--- config.mk ---
export PLATFORM = asap7
export DESIGN_NAME = ex_mem_skid_stage
export DESIGN_NICKNAME = d
export VERILOG_FILES = /design/src/rtl/ex_mem_skid_stage.sv
export SDC_FILE = /design/constraint.sdc
export NUM_CORES = 1
export LEC_CHECK = 0
export BUFFER_PORTS_ARGS = -buffer_cell BUFx2_ASAP7_75t_R
export CAP_MARGIN = 20
export CORE_AREA = 0.8 0.8 17.7 34.6
export CORNER = BC
export CTS_BUF_LIST = BUFx8_ASAP7_75t_R
export DETAILED_ROUTE_END_ITERATION = 12
export DIE_AREA = 0 0 18.5 35.4
export PLACE_DENSITY = 0.82
export SYNTH_ARGS = -nofsm -noshare
export SYNTH_HDL_FRONTEND = slang
export SYNTH_SLANG_ARGS = --single-unit
--- constraint.sdc ---
# times in ps, capacitances in fF
create_clock -name clk -period 1680 [get_ports clk]
set_input_delay 168 -clock clk [delete_from_list [all_inputs] [get_ports clk]]
set_output_delay 168 -clock clk [all_outputs]
set_load 2 [all_outputs]
--- src/rtl/ex_mem_skid_stage.sv ---
// EX->MEM stage register with a two-entry skid buffer, registered ready,
// synchronous flush and a saturating stall counter.
module ex_mem_skid_stage #(
  parameter int XLEN   = 64,
  parameter int RD_W   = 5,
  parameter int CTRL_W = 6,
  parameter int CNT_W  = 16
) (
  input  logic              clk,
  input  logic              reset,
  input  logic              in_valid,
  output logic              in_ready,
  input  logic [XLEN-1:0]   in_adder,
  input  logic [XLEN-1:0]   in_alu,
  input  logic              in_zero,
  input  logic [XLEN-1:0]   in_wdata,
  input  logic [RD_W-1:0]   in_rd,
  input  logic [CTRL_W-1:0] in_ctrl,
  input  logic              flush,
  output logic              out_valid,
  input  logic              out_ready,
  output logic [XLEN-1:0]   out_adder,
  output logic [XLEN-1:0]   out_alu,
  output logic              out_zero,
  output logic [XLEN-1:0]   out_wdata,
  output logic [RD_W-1:0]   out_rd,
  output logic [CTRL_W-1:0] out_ctrl,
  output logic [CNT_W-1:0]  stall_cnt
);

  typedef struct packed {
    logic [XLEN-1:0]   adder;
    logic [XLEN-1:0]   alu;
    logic              zero;
    logic [XLEN-1:0]   wdata;
    logic [RD_W-1:0]   rd;
    logic [CTRL_W-1:0] ctrl;
  } ent_t;

  typedef enum logic [1:0] {
    EMPTY = 2'd0,
    BUSY  = 2'd1,
    FULL  = 2'd2
  } state_t;

  state_t state;
  ent_t   main_q;
  ent_t   skid_q;
  ent_t   in_e;
  logic   in_fire;
  logic   out_fire;

  assign in_e = '{
    adder: in_adder,
    alu:   in_alu,
    zero:  in_zero,
    wdata: in_wdata,
    rd:    in_rd,
    ctrl:  in_ctrl
  };

  assign in_fire  = in_valid & in_ready;
  assign out_fire = out_valid & out_ready;

  assign out_adder = main_q.adder;
  assign out_alu   = main_q.alu;
  assign out_zero  = main_q.zero;
  assign out_wdata = main_q.wdata;
  assign out_rd    = main_q.rd;
  // A bubble must never write a register, memory or take a branch.
  assign out_ctrl  = out_valid ? main_q.ctrl : '0;

  always_ff @(posedge clk or posedge reset) begin
    if (reset) begin
      state     <= EMPTY;
      main_q    <= '0;
      skid_q    <= '0;
      out_valid <= 1'b0;
      in_ready  <= 1'b1;
      stall_cnt <= '0;
    end else begin
      if (out_valid && !out_ready &&
          stall_cnt != {CNT_W{1'b1}})
        stall_cnt <= stall_cnt + 1'b1;

      if (flush) begin
        state       <= EMPTY;
        out_valid   <= 1'b0;
        in_ready    <= 1'b1;
        main_q.ctrl <= '0;
        skid_q.ctrl <= '0;
      end else begin
        unique case (state)
          EMPTY: begin
            if (in_fire) begin
              main_q    <= in_e;
              state     <= BUSY;
              out_valid <= 1'b1;
            end
          end
          BUSY: begin
            if (in_fire && out_fire) begin
              main_q <= in_e;
            end else if (in_fire) begin
              skid_q   <= in_e;
              state    <= FULL;
              in_ready <= 1'b0;
            end else if (out_fire) begin
              state     <= EMPTY;
              out_valid <= 1'b0;
            end
          end
          FULL: begin
            // in_ready is low here, so only the drain path applies.
            if (out_fire) begin
              main_q   <= skid_q;
              state    <= BUSY;
              in_ready <= 1'b1;
            end
          end
          default: begin
            state     <= EMPTY;
            out_valid <= 1'b0;
            in_ready  <= 1'b1;
          end
        endcase
      end
    end
  end

endmodule

======== Yosys cells after proc, flatten, opt, wreduce, memory -nomap -nowiden ========
Index checks and enable logic that the tools add are counted.
operators by class
  add/sub/neg operators ................... 1
  eq/ne operators ......................... 17
  multiplexer cells ....................... 28
  bitwise gates (word level) .............. 4
  reduce and logical (&&, ||, !) cells .... 16
operators by type and width
  operator               count
  $mux 204               3
  $pmux 204 s3           1
  $mux 6                 6
  $ne 3x3->1 const B     7
  $add 16x1->16 const B  1
  $ne 16x16->1 const B   1
  $reduce_and 4->1       4
  $mux 2                 6
  $ne 2x2->1 const B     6
  $reduce_and 5->1       2
  $mux 1                 9
  $pmux 1 s3             2
  $pmux 2 s3             1
  $ne 4x4->1 const B     1
  $reduce_bool 2->1      2
  $reduce_bool 4->1      1
  $logic_and 1x1->1      3
  $reduce_and 3->1       1
  $reduce_bool 3->1      1
  $and 1x1->1            2
  $eq 2x1->1 const B     1
  $eq 2x2->1 const B     1
  $logic_not 2->1        1
  $not 1->1              2
  $logic_not 1->1        1
storage, ports and cells
  flip-flop bits (word level) ............. 428
  input bits .............................. 209
  output and inout port bits .............. 222
  logic and storage cells ................. 82

======== Depth between registers and ports, before layout ========
Gate-level depths: netlist of the first run.
  depth in word-level cells ............... 6
  depth in mapped cells ................... 10
  gate-level depth less buffers ........... 5

======== Worst setup path before layout of the first run ========
Ideal clock, no wire load.
  kind .................................... in2reg
  from .................................... input out_ready
  to ...................................... register skid_q[100] in the netlist's numbering
  setup time .............................. 14.7 ps
  arrival time ............................ 312.0 ps
  required time ........................... 1665.3 ps
  setup slack ............................. 1353.3 ps
  cell stages on the path ................. 8
  path buffers ............................ 4
  cell sequence ........................... BUFx2 -> AND2x2 -> OR4x1 -> BUFx3 -> BUFx6f -> BUFx6f -> NAND2x1 -> OA21x2
between the ends
  longest elaborated chain between the ends .. 4
ends and longest elaborated chain
  item                               RTL line  text
  start, declared                    21        input logic out_ready,
  $and 1x1->1                        63        assign out_fire = out_valid & out_ready;
  $logic_and 1x1->1                  102       if (in_fire && out_fire) begin
  $not 1->1 (no source line)         n/a
  $reduce_and 4->1 (no source line)  n/a
  end signal, assigned               105       skid_q <= in_e;
  end, declared                      48        ent_t skid_q;
No other way between the ends.
A chain may end at the register's enable or synchronous reset.

======== Worst setup path in the final report of the first run ========
  from .................................... input flush
  to ...................................... register skid_q[168] in the netlist's numbering
between the ends
  longest elaborated chain between the ends .. 2
ends and longest elaborated chain
  item                               RTL line  text
  start, declared                    19        input logic flush,
  $not 1->1 (no source line)         n/a
  $reduce_and 4->1 (no source line)  n/a
No other way between the ends.

==> impl_metrics.toml, run 1 <==
[status]
status = "finished, violations left"
violations = "max-slew violations"

[setup_path]
cp_cell_sequence = "BUFx3 -> OR4x2 -> BUFx6f -> BUFx6f -> NAND2x1 -> OA21x2"
r2r_start = "out_valid"
cpPeakStageDelay_ps = 108
arrival_ps = 765
startpoint = "flush"
cp_max_fo = 132
cp_num_buf_inv = 3
critPathLaunchType = "input pin"
cp_slowest_cell = "OR4x2"
cp_common_cell = "BUFx6f"
crit_type = "input pin to flip-flop"
crit_path_end_kind = "flip-flop"
crit_family = "simple AND/OR/NAND/NOR gates"
critPathRequiredTime_ps = 1729

[floorplan]
die_area_um2 = 655
fp.coreArea_um2 = 569
pin_count = 431
initial_core_util_pct = 58.1
num_rows = 125
die_width_um = 18.5
die_y_um = 35.4

[power]
power_density_nw_per_um2 = 4640
pwr-share-seq_pct = 44.4
pwr-share-clk_pct = 16.6
combPwrFrac_pct = 39.0
p_sw_share_pct = 32.7
switchingPower_mw = 0.566
leakagePower_nw = 177
p_int_mw = 1.17
vdd_drop_max_mv = 1.12

[drt]
drt-total-wl_mm = 6.50
via_count = 21836
avgRoutedWirePerCell_um = 2.06
drcViolationCount = 0
dr.pass1.iters = 4
vias_per_cell = 6.92
drtIter0Drc = 562
ant_nets = 0

[clock_network]
clockBufferDepth = 3
cts.sinks = 428
postCtsSetupBuffers = 0
hold_buffers = 0
clk_latency_ps = 67
htree_levels = 2
cts_buffers = 44
clockRootBuffer = "BUFx8"
cts.clk_slew.worst_paths_ps = 14
cts_tree = "done"
post_cts_resized = 0

[job]
drv_cap = 0

[timing]
worstMarginPinSlew_ps = 426
rsz0062_at_grt = "no"
drv_slew = 191
slew_headroom_pct = -33.1
fin_skew_ps = 5.44
post-route-period-util_pct = 42.6
hold_viol_final = 0
period_minus_slack_ps = 716
tns_ps = 0
max_freq_mhz = 1400
setup_viol = 0

[final_layout]
final_cells = 3155
drive_gt1_share_pct = 39.1
fillers = 2870
final_nets = 3088
antenna_cells = 0
syn2layout_area_growth_pct = 12.8
final_util_pct = 65.6
seqCellArea_um2 = 162
multi_input_area_um2 = 130

[min_path]
hold_class = "flip-flop to flip-flop"
min_from = "skid_q[0]"

[yosys]
synth_async_sr_flop_share_pct = 100
ys_ff_latch = 428
syn_avg_cell_area_um2 = 0.143
ys_warn_count = 1
yosysUniqueCellTypes = 30
syn_inst = 2316
synth_ff_type = "DFFASRHQNx1"
synth_area_um2 = 331
yosysSeqAreaShare_pct = 49.1

[grt]
grt_first_pass_wirelength_mm = 10.3
grt_max_degree = 144
grt_usage_pct = 11.8
grt_pass1_vias = 19772
globalRoute.totalOverflow = 0

[placed_design]
dp.cells = 3083
place_congestion = 0.559
port_buffers = 430
post-dp-hpwl_mm = 4.23
[flip-flops by register name, indices dropped and copies added (netlist names), 2 cells and up]
signal     cells
stall_cnt     16
main_q         6
out_alu       64
state          2
out_wdata     64
skid_q       204
out_adder     64
out_rd         5
[tightest hold or removal path, stage by stage (launching register included)]
cell and delay [ps]:
DFFASRHQNx1 39, INVx1 7, AO22x1 14
[metal layers]
metal  global-route usage, %  routed length [um]  part of all wire, %  vias up
M7                         0                   0                    0        -
M6                         0                   0                    0        0
M5                      2.52                 179                  2.8        0
M4                      5.89                1140                   18      179
M3                      20.3                2790                   43     1694
M2                      30.5                2400                   37    11998
M1                         -                   -                    -     7965
[power by group through the flow]
stage	Combinational [mW]	Clock, mW	Sequential (mW)
global route	0.707	0.301	0.779
finish	0.676	0.287	0.769
global placement	0.662	0	0.774
detailed placement	0.671	0	0.776
CTS	0.673	0.289	0.768
floorplan	0.619	0	0.777
[path summary, 6_finish.rpt]
kind | end | slack (ps) | cells past startpoint
worst max-delay path | skid_q[168] | 964 | 6
worst min-delay path | skid_q[0] | 47 | 2
worst max register to register | skid_q[168] | 1004 | 7
worst min register to register | skid_q[0] | 47 | 2
max in group asynchronous | out_adder[44] | 1360 | 4
min in group asynchronous | out_wdata[33] | 113 | 2
[cells by family (layout without fill, tap and decap cells)]
kind of cell / Yosys count / after routing / share of synthesized area, %
DFF: 428 / 428 / 49.1
other: 1 / 428 / 0.0132
and+or+nand+nor: 455 / 455 / 12.1
xor gates and xnor gates: 11 / 11 / 0.542
buffers and inverters: 592 / 754 / 11.7
AOI/OAI and AO/OA: 829 / 829 / 26.5
[final cells by class]
cell class / instances / share of cell area, %
Inverter: 235 / 2.78
Clock buffer: 56 / 2.63
Timing Repair Buffer: 447 / 9.06
Sequential cell: 428 / 43.5
Multi-Input combinational cell: 1295 / 34.8
Clock inverter: 16 / 0.289
Tap cell: 250 / 1.95
Tie cell: 428 / 5.02
[synthesized netlist by cell type (8+ instances only)]
library cell | instances | area share, %
OA21x2 | 599 | 18
DFFASRHQNx1 | 428 | 49
NAND2x1 | 402 | 11
BUFx2 | 310 | 6.8
INVx1 | 233 | 3.1
AOI21x1 | 200 | 7.1
BUFx6f | 27 | 1.2
AND3x1 | 14 | 0.37
AO21x1 | 14 | 0.37
BUFx3 | 14 | 0.37
NOR2x1 | 11 | 0.29
AND2x2 | 10 | 0.26
XNOR2x2 | 9 | 0.44
OR3x1 | 8 | 0.21
[metrics by stage]
| stage | setup WS, ps | instance area (um2) | hold WS (ps) | power [mW] |
|---|---|---|---|---|
| after global placement | 1071 | 362 | 45.2 | 1.44 |
| final | 964 | 373 | 46.8 | 1.73 |
| after global routing | 1044 | 373 | 48.2 | 1.79 |
| after CTS | 1137 | 373 | 46.9 | 1.73 |
| after detailed placement | 1067 | 362 | 46.4 | 1.45 |
| after floorplan | 410 | 349 | 45.0 | 1.40 |
[cells in the final DEF, fill, tap and decap left out, types with 3 or more instances in the layout]
cell / Yosys / routed
BUFx6f: 27 / 12
NOR2x1: 11 / 10
INVx1: 233 / 242
BUFx3: 14 / 5
AOI21x1: 200 / 200
AO22x1: 6 / 6
AO21x1: 14 / 14
OAI21x1: 3 / 3
OR4x1: 5 / 4
DFFASRHQNx1: 428 / 428
BUFx2: 310 / 429
OR3x1: 8 / 8
INVx3: 1 / 4
AND2x2: 10 / 10
INVx2: 1 / 4
TIEHIx1: 1 / 428
BUFx8: 0 / 56
XNOR2x2: 9 / 9
OR5x1: 4 / 4
OA21x2: 599 / 599
NAND2x1: 402 / 401
AND3x1: 14 / 14
Note: power is estimated with default switching activity, not from simulation.
==> run 2, diff against run 1 <==
--- a/config.mk
+++ b/config.mk
@@ -7,12 +7,12 @@
 export LEC_CHECK = 0
 export BUFFER_PORTS_ARGS = -buffer_cell BUFx2_ASAP7_75t_R
 export CAP_MARGIN = 20
-export CORE_AREA = 0.8 0.8 17.7 34.6
+export CORE_AREA = 0.8 0.8 18.6 36.5
 export CORNER = BC
 export CTS_BUF_LIST = BUFx8_ASAP7_75t_R
 export DETAILED_ROUTE_END_ITERATION = 12
-export DIE_AREA = 0 0 18.5 35.4
-export PLACE_DENSITY = 0.82
+export DIE_AREA = 0 0 19.4 37.3
+export PLACE_DENSITY = 0.78
 export SYNTH_ARGS = -nofsm -noshare
 export SYNTH_HDL_FRONTEND = slang
 export SYNTH_SLANG_ARGS = --single-unit
==> constraint.sdc (replaced) <==
# times in ps, capacitances in fF
create_clock -name clk -period 600 [get_ports clk]
set_input_delay 60 -clock clk [delete_from_list [all_inputs] [get_ports clk]]
set_output_delay 60 -clock clk [all_outputs]
set_load 2 [all_outputs]
==> impl_metrics.toml, run 2 (same netlist as run 1, synthesis figures left out) <==
[final_layout]
largest_reg_flops = 204
multi_input_area_um2 = 130
syn2layout_area_growth_pct = 13.3
regMostFlops = "skid_q"
drive_gt1_share_pct = 39.4
fillers = 3269
final_nets = 3102
final_cells = 3186
seqCellArea_um2 = 162
antenna_cells = 0
layout_common_cells = "599 x OA21x2, 430 x BUFx2, 428 x DFFASRHQNx1, 428 x TIEHIx1, 401 x NAND2x1"
layout_commonest_cell = "OA21x2"

[clock_network]
cts.sinks = 428
clockRootBuffer = "BUFx8"
postCtsSetupBuffers = 0
cts_tree = "done"
clk_latency_ps = 64
cts_buffers = 45
clockBufferDepth = 3
cts.clk_slew.worst_paths_ps = 13
htree_levels = 2

[floorplan]
die_width_um = 19.4
die_area_um2 = 724
fp.coreArea_um2 = 633
num_rows = 132
pin_count = 431
initial_core_util_pct = 52.2
die_y_um = 37.3

[job]
drv_cap = 0

[drt]
drcViolationCount = 0
avgRoutedWirePerCell_um = 2.09
ant_nets = 0
drt-total-wl_mm = 6.65
drtIter0Drc = 617
vias_per_cell = 6.94
via_count = 22122
dr.pass1.iters = 4

[min_path]
hold_path_depth = 2
hold_class = "input pin to flip-flop"

[power]
combPwrFrac_pct = 39.2
pwr-share-seq_pct = 44.4
vdd_drop_max_mv = 2.77
pwr-share-clk_pct = 16.4
leakagePower_nw = 179
power_density_nw_per_um2 = 12900
p_int_mw = 3.24
p_sw_share_pct = 32.9
switchingPower_mw = 1.59

[grt]
globalRoute.totalOverflow = 0
grt_max_degree = 134
grt_first_pass_wirelength_mm = 10.5
grt_pass1_vias = 19678
grt_usage_pct = 10.9

[timing]
drv_slew = 26
fin_skew_ps = 4.17
post-route-period-util_pct = 66.6
rsz0062_at_grt = "no"
worstMarginPinSlew_ps = 338
period_minus_slack_ps = 399
max_freq_mhz = 2500
hold_viol_final = 0
slew_headroom_pct = -5.73
setup_viol = 0
tns_ps = 0

[setup_path]
crit_cells = 7
crit_type = "flip-flop to flip-flop"
crit_family = "buffers and inverters"
cp_cell_sequence = "NAND2x2 -> BUFx6f -> BUFx6f -> BUFx3 -> NAND2x1 -> OA21x2 -> AOI21x1"
cpPeakStageDelay_ps = 86
cp_max_fo = 120
cp_common_cell = "BUFx6f"
r2r_cells = 7
arrival_ps = 449
cp_slowest_cell = "BUFx3"
cp_num_buf_inv = 3
crit_path_end_kind = "flip-flop"
critPathLaunchType = "flip-flop"
critPathRequiredTime_ps = 650

[status]
violations = "max-slew violations"
status = "finished, violations left"

[placed_design]
dp.cells = 3108
port_buffers = 430
post-dp-hpwl_mm = 4.38
place_congestion = 0.559
run 2: cell count changes in the layout (fill, tap and decap cells not counted), moves of 2 or more:
| cell | delta |
|---|---|
| BUFx3 | +7 |
| BUFx6f | +5 |
| INVx1 | +4 |
| BUFx8 | -2 |
run 2: worst reg2reg max path, stage delays in order, from the launching register on:
cell         delay, ps
DFFASRHQNx1         75
NAND2x2             21
BUFx6f              40
BUFx6f              72
BUFx3              122
NAND2x1             27
OA21x2              18
AOI21x1              9
run 2: final timing paths:
| kind | to | from | slack, ps |
|---|---|---|---|
| worst max-delay path | out_adder[44] | state[0] | 201 |
| worst min-delay path | skid_q[181] | in_adder[41] | 10 |
| worst max register to register | out_adder[44] | state[0] | 201 |
| worst min register to register | stall_cnt[10] | stall_cnt[10] | 46 |
| max in group asynchronous | out_wdata[47] | reset | 393 |
| min in group asynchronous | skid_q[187] | reset | 14 |
run 2: through the flow:
stage / setup WS, ps / hold WS (ps) / cell area, um2 / utilization [%] / power (mW)
2_1_floorplan: 166 / 45.0 / 349 / - / 3.87
3_3_place_gp: 208 / 45.6 / 364 / 57.4 / 4.03
3_5_place_dp: 203 / 46.5 / 364 / 57.4 / 4.05
4_1_cts: 196 / 3.09 / 374 / 59.1 / 4.84
5_1_grt: 189 / 3.46 / 375 / 59.2 / 5.00
6_report: 201 / 9.61 / 375 / 59.2 / 4.84
run 2: cell type report:
class	instances	share of cell area, %
Clock inverter	22	0.311
Tap cell	264	2.06
Multi-Input combinational cell	1295	34.6
Sequential cell	428	43.3
Timing Repair Buffer	460	9.40
Inverter	235	2.78
Clock buffer	54	2.52
Tie cell	428	5.00
run 2: what timing repair did:
action | in CTS | in global routing
hold endpoints to repair | 0 | 3
endpoints found under the setup margin | 0 | 0
resized for setup | 0 | 0
hold buffers | 0 | 1
run 2: power by group through the flow:
| stage | combinational (mW) | clock [mW] | sequential [mW] |
|---|---|---|---|
| floorplan | 1.73 | 0 | 2.14 |
| detailed placement | 1.88 | 0 | 2.17 |
| CTS | 1.89 | 0.801 | 2.15 |
| finish | 1.89 | 0.793 | 2.15 |
| global placement | 1.86 | 0 | 2.16 |
| global route | 1.98 | 0.835 | 2.18 |
run 2: metal layers:
layer  vias up  global-route usage (%)  wire length [um]
M7           -                       0                 0
M5           0                    2.07               158
M6           0                       0                 0
M4         146                    4.53              1100
M3        1686                    18.8              2830
M1        7995                       -                 -
M2       12295                    29.1              2570
==> run 3, diff against run 2 <==
--- a/config.mk
+++ b/config.mk
@@ -7,12 +7,12 @@
 export LEC_CHECK = 0
 export BUFFER_PORTS_ARGS = -buffer_cell BUFx2_ASAP7_75t_R
 export CAP_MARGIN = 20
-export CORE_AREA = 0.8 0.8 18.6 36.5
+export CORE_AREA = 0.8 0.8 17.7 34.6
 export CORNER = BC
 export CTS_BUF_LIST = BUFx8_ASAP7_75t_R
 export DETAILED_ROUTE_END_ITERATION = 12
-export DIE_AREA = 0 0 19.4 37.3
-export PLACE_DENSITY = 0.78
+export DIE_AREA = 0 0 18.5 35.4
+export PLACE_DENSITY = 0.82
 export SYNTH_ARGS = -nofsm -noshare
 export SYNTH_HDL_FRONTEND = slang
 export SYNTH_SLANG_ARGS = --single-unit
==> constraint.sdc (replaced) <==
# times in ps, capacitances in fF
create_clock -name clk -period 370 [get_ports clk]
set_input_delay 37 -clock clk [delete_from_list [all_inputs] [get_ports clk]]
set_output_delay 37 -clock clk [all_outputs]
set_load 2 [all_outputs]
==> impl_metrics.toml, run 3 (same netlist as run 1, synthesis figures left out) <==
[status]
status = "finished, violations left"
violations = "max-slew violations"

[grt]
grt_usage_pct = 13.1
grt_pass1_vias = 22586
grt_first_pass_wirelength_mm = 11.6
grt_max_degree = 138
globalRoute.totalOverflow = 0

[final_layout]
antenna_cells = 0
final_util_pct = 71.1
syn2layout_area_growth_pct = 22.3
regMostFlops = "skid_q"
final_cells = 3590
layout_common_cells = "839 x BUFx2, 599 x OA21x2, 428 x DFFASRHQNx1, 428 x TIEHIx1, 401 x NAND2x1"
final_nets = 3520
largest_reg_flops = 204
layout_commonest_cell = "BUFx2"
drive_gt1_share_pct = 46.8

[drt]
m4WireLength_mm = 1.24
drtIter0Drc = 538
drt-total-wl_mm = 7.21
drcViolationCount = 0
wl_m2_mm = 2.43
avgRoutedWirePerCell_um = 2.01
ant_nets = 0
dr_wl_m3_mm = 3.39
via_count = 24253
vias_per_cell = 6.76
dr.pass1.iters = 4

[power]
leakagePower_nw = 198
power_density_nw_per_um2 = 19700
power.total_mw = 7.96
vdd_drop_max_mv = 4.68

[clock_network]
postCtsSetupBuffers = 0
htree_levels = 2
cts.clk_slew.worst_paths_ps = 14
post_cts_resized = 0
clockRootBuffer = "BUFx8"
cts_tree = "done"
clk_latency_ps = 65
clockBufferDepth = 3
cts_buffers = 44
cts.sinks = 428

[timing]
slew_headroom_pct = -17.8
hold_viol_final = 0
period_minus_slack_ps = 340
tns_ps = 0
fin_skew_ps = 5.02
setup_viol = 0
max_freq_mhz = 2940
hold_ws_ps = 1.79
rsz0062_at_grt = "no"
worstMarginPinSlew_ps = 377
drv_slew = 52
post-route-period-util_pct = 91.8

[placed_design]
dp.cells = 3105
post-dp-hpwl_mm = 4.44
place_congestion = 0.562
port_buffers = 430

[floorplan]
pin_count = 431
initial_core_util_pct = 58.1
die_area_um2 = 655
num_rows = 125
fp.coreArea_um2 = 569
die_y_um = 35.4
die_width_um = 18.5

[setup_path]
cp_slowest_cell = "DFFASRHQNx1"
r2r_cells = 4
crit_cells = 4
crit_type = "flip-flop to flip-flop"
crit_path_end_kind = "flip-flop"
cp_max_fo = 128
crit_family = "flip-flops"
critPathRequiredTime_ps = 418
cp_cell_sequence = "NAND2x2 -> BUFx6f -> OA21x2 -> AOI21x1"
critPathLaunchType = "flip-flop"
cp_num_buf_inv = 1
cpPeakStageDelay_ps = 76
arrival_ps = 388

[job]
drv_cap = 0

[min_path]
hold_class = "input pin to async pin"
-- run 3: per-layer routing --
layer  vias to the layer above  track usage (%)  part of all wire [%]
M1                        8832                -                     -
M2                       13090             33.1                    34
M3                        2152             25.5                    47
M4                         177             4.55                    17
M5                           2             2.09                   2.0
M6                           0                0                 0.042
M7                           -                0                     0
-- run 3: stage by stage --
stage,setup WS (ps),area [um2]
floorplan,48.7,349
global placement,99.7,364
detailed placement,93.3,364
CTS,89.3,404
global route,64.6,404
finish,30.2,404
-- run 3: path summary, 6_finish.rpt --
check,start,to,slack (ps)
worst max register to register,state[0],out_adder[21],30
worst min register to register,stall_cnt[10],stall_cnt[10],46
max in group asynchronous,reset,out_wdata[35],214
worst min-delay path,reset,skid_q[142],2
worst max-delay path,state[0],out_adder[21],30
min in group clk,in_valid,in_ready,8
-- run 3: area by class of cell --
type                    count  area (um2)
tie cells                 428        18.7
repair buffers            879        65.8
clock inverters            22        1.08
multi-input cells        1295         130
flip-flops and latches    428         162
well taps                 250        7.29
inverters                 235        10.4
clock buffers              53        9.27
fillers                  2572         164
-- run 3: what timing repair did --
item,in CTS,in global routing
hold buffers,409,1
endpoints found under the setup margin,0,0
endpoints found under the hold margin,431,1
-- run 3: tightest hold or removal path: cells and delay by family --
kind	cells	cell delay (ps)
buf+inv	4	52
-- run 3: where the power goes --
group | total [mW] | switching (mW) | internal, mW | leakage (nW)
Clock | 1.26 | 0.604 | 0.660 | 8.56
Sequential | 3.49 | 0.548 | 2.94 | 52.6
Combinational | 3.20 | 1.48 | 1.72 | 137
Total | 7.96 | 2.63 | 5.32 | 198
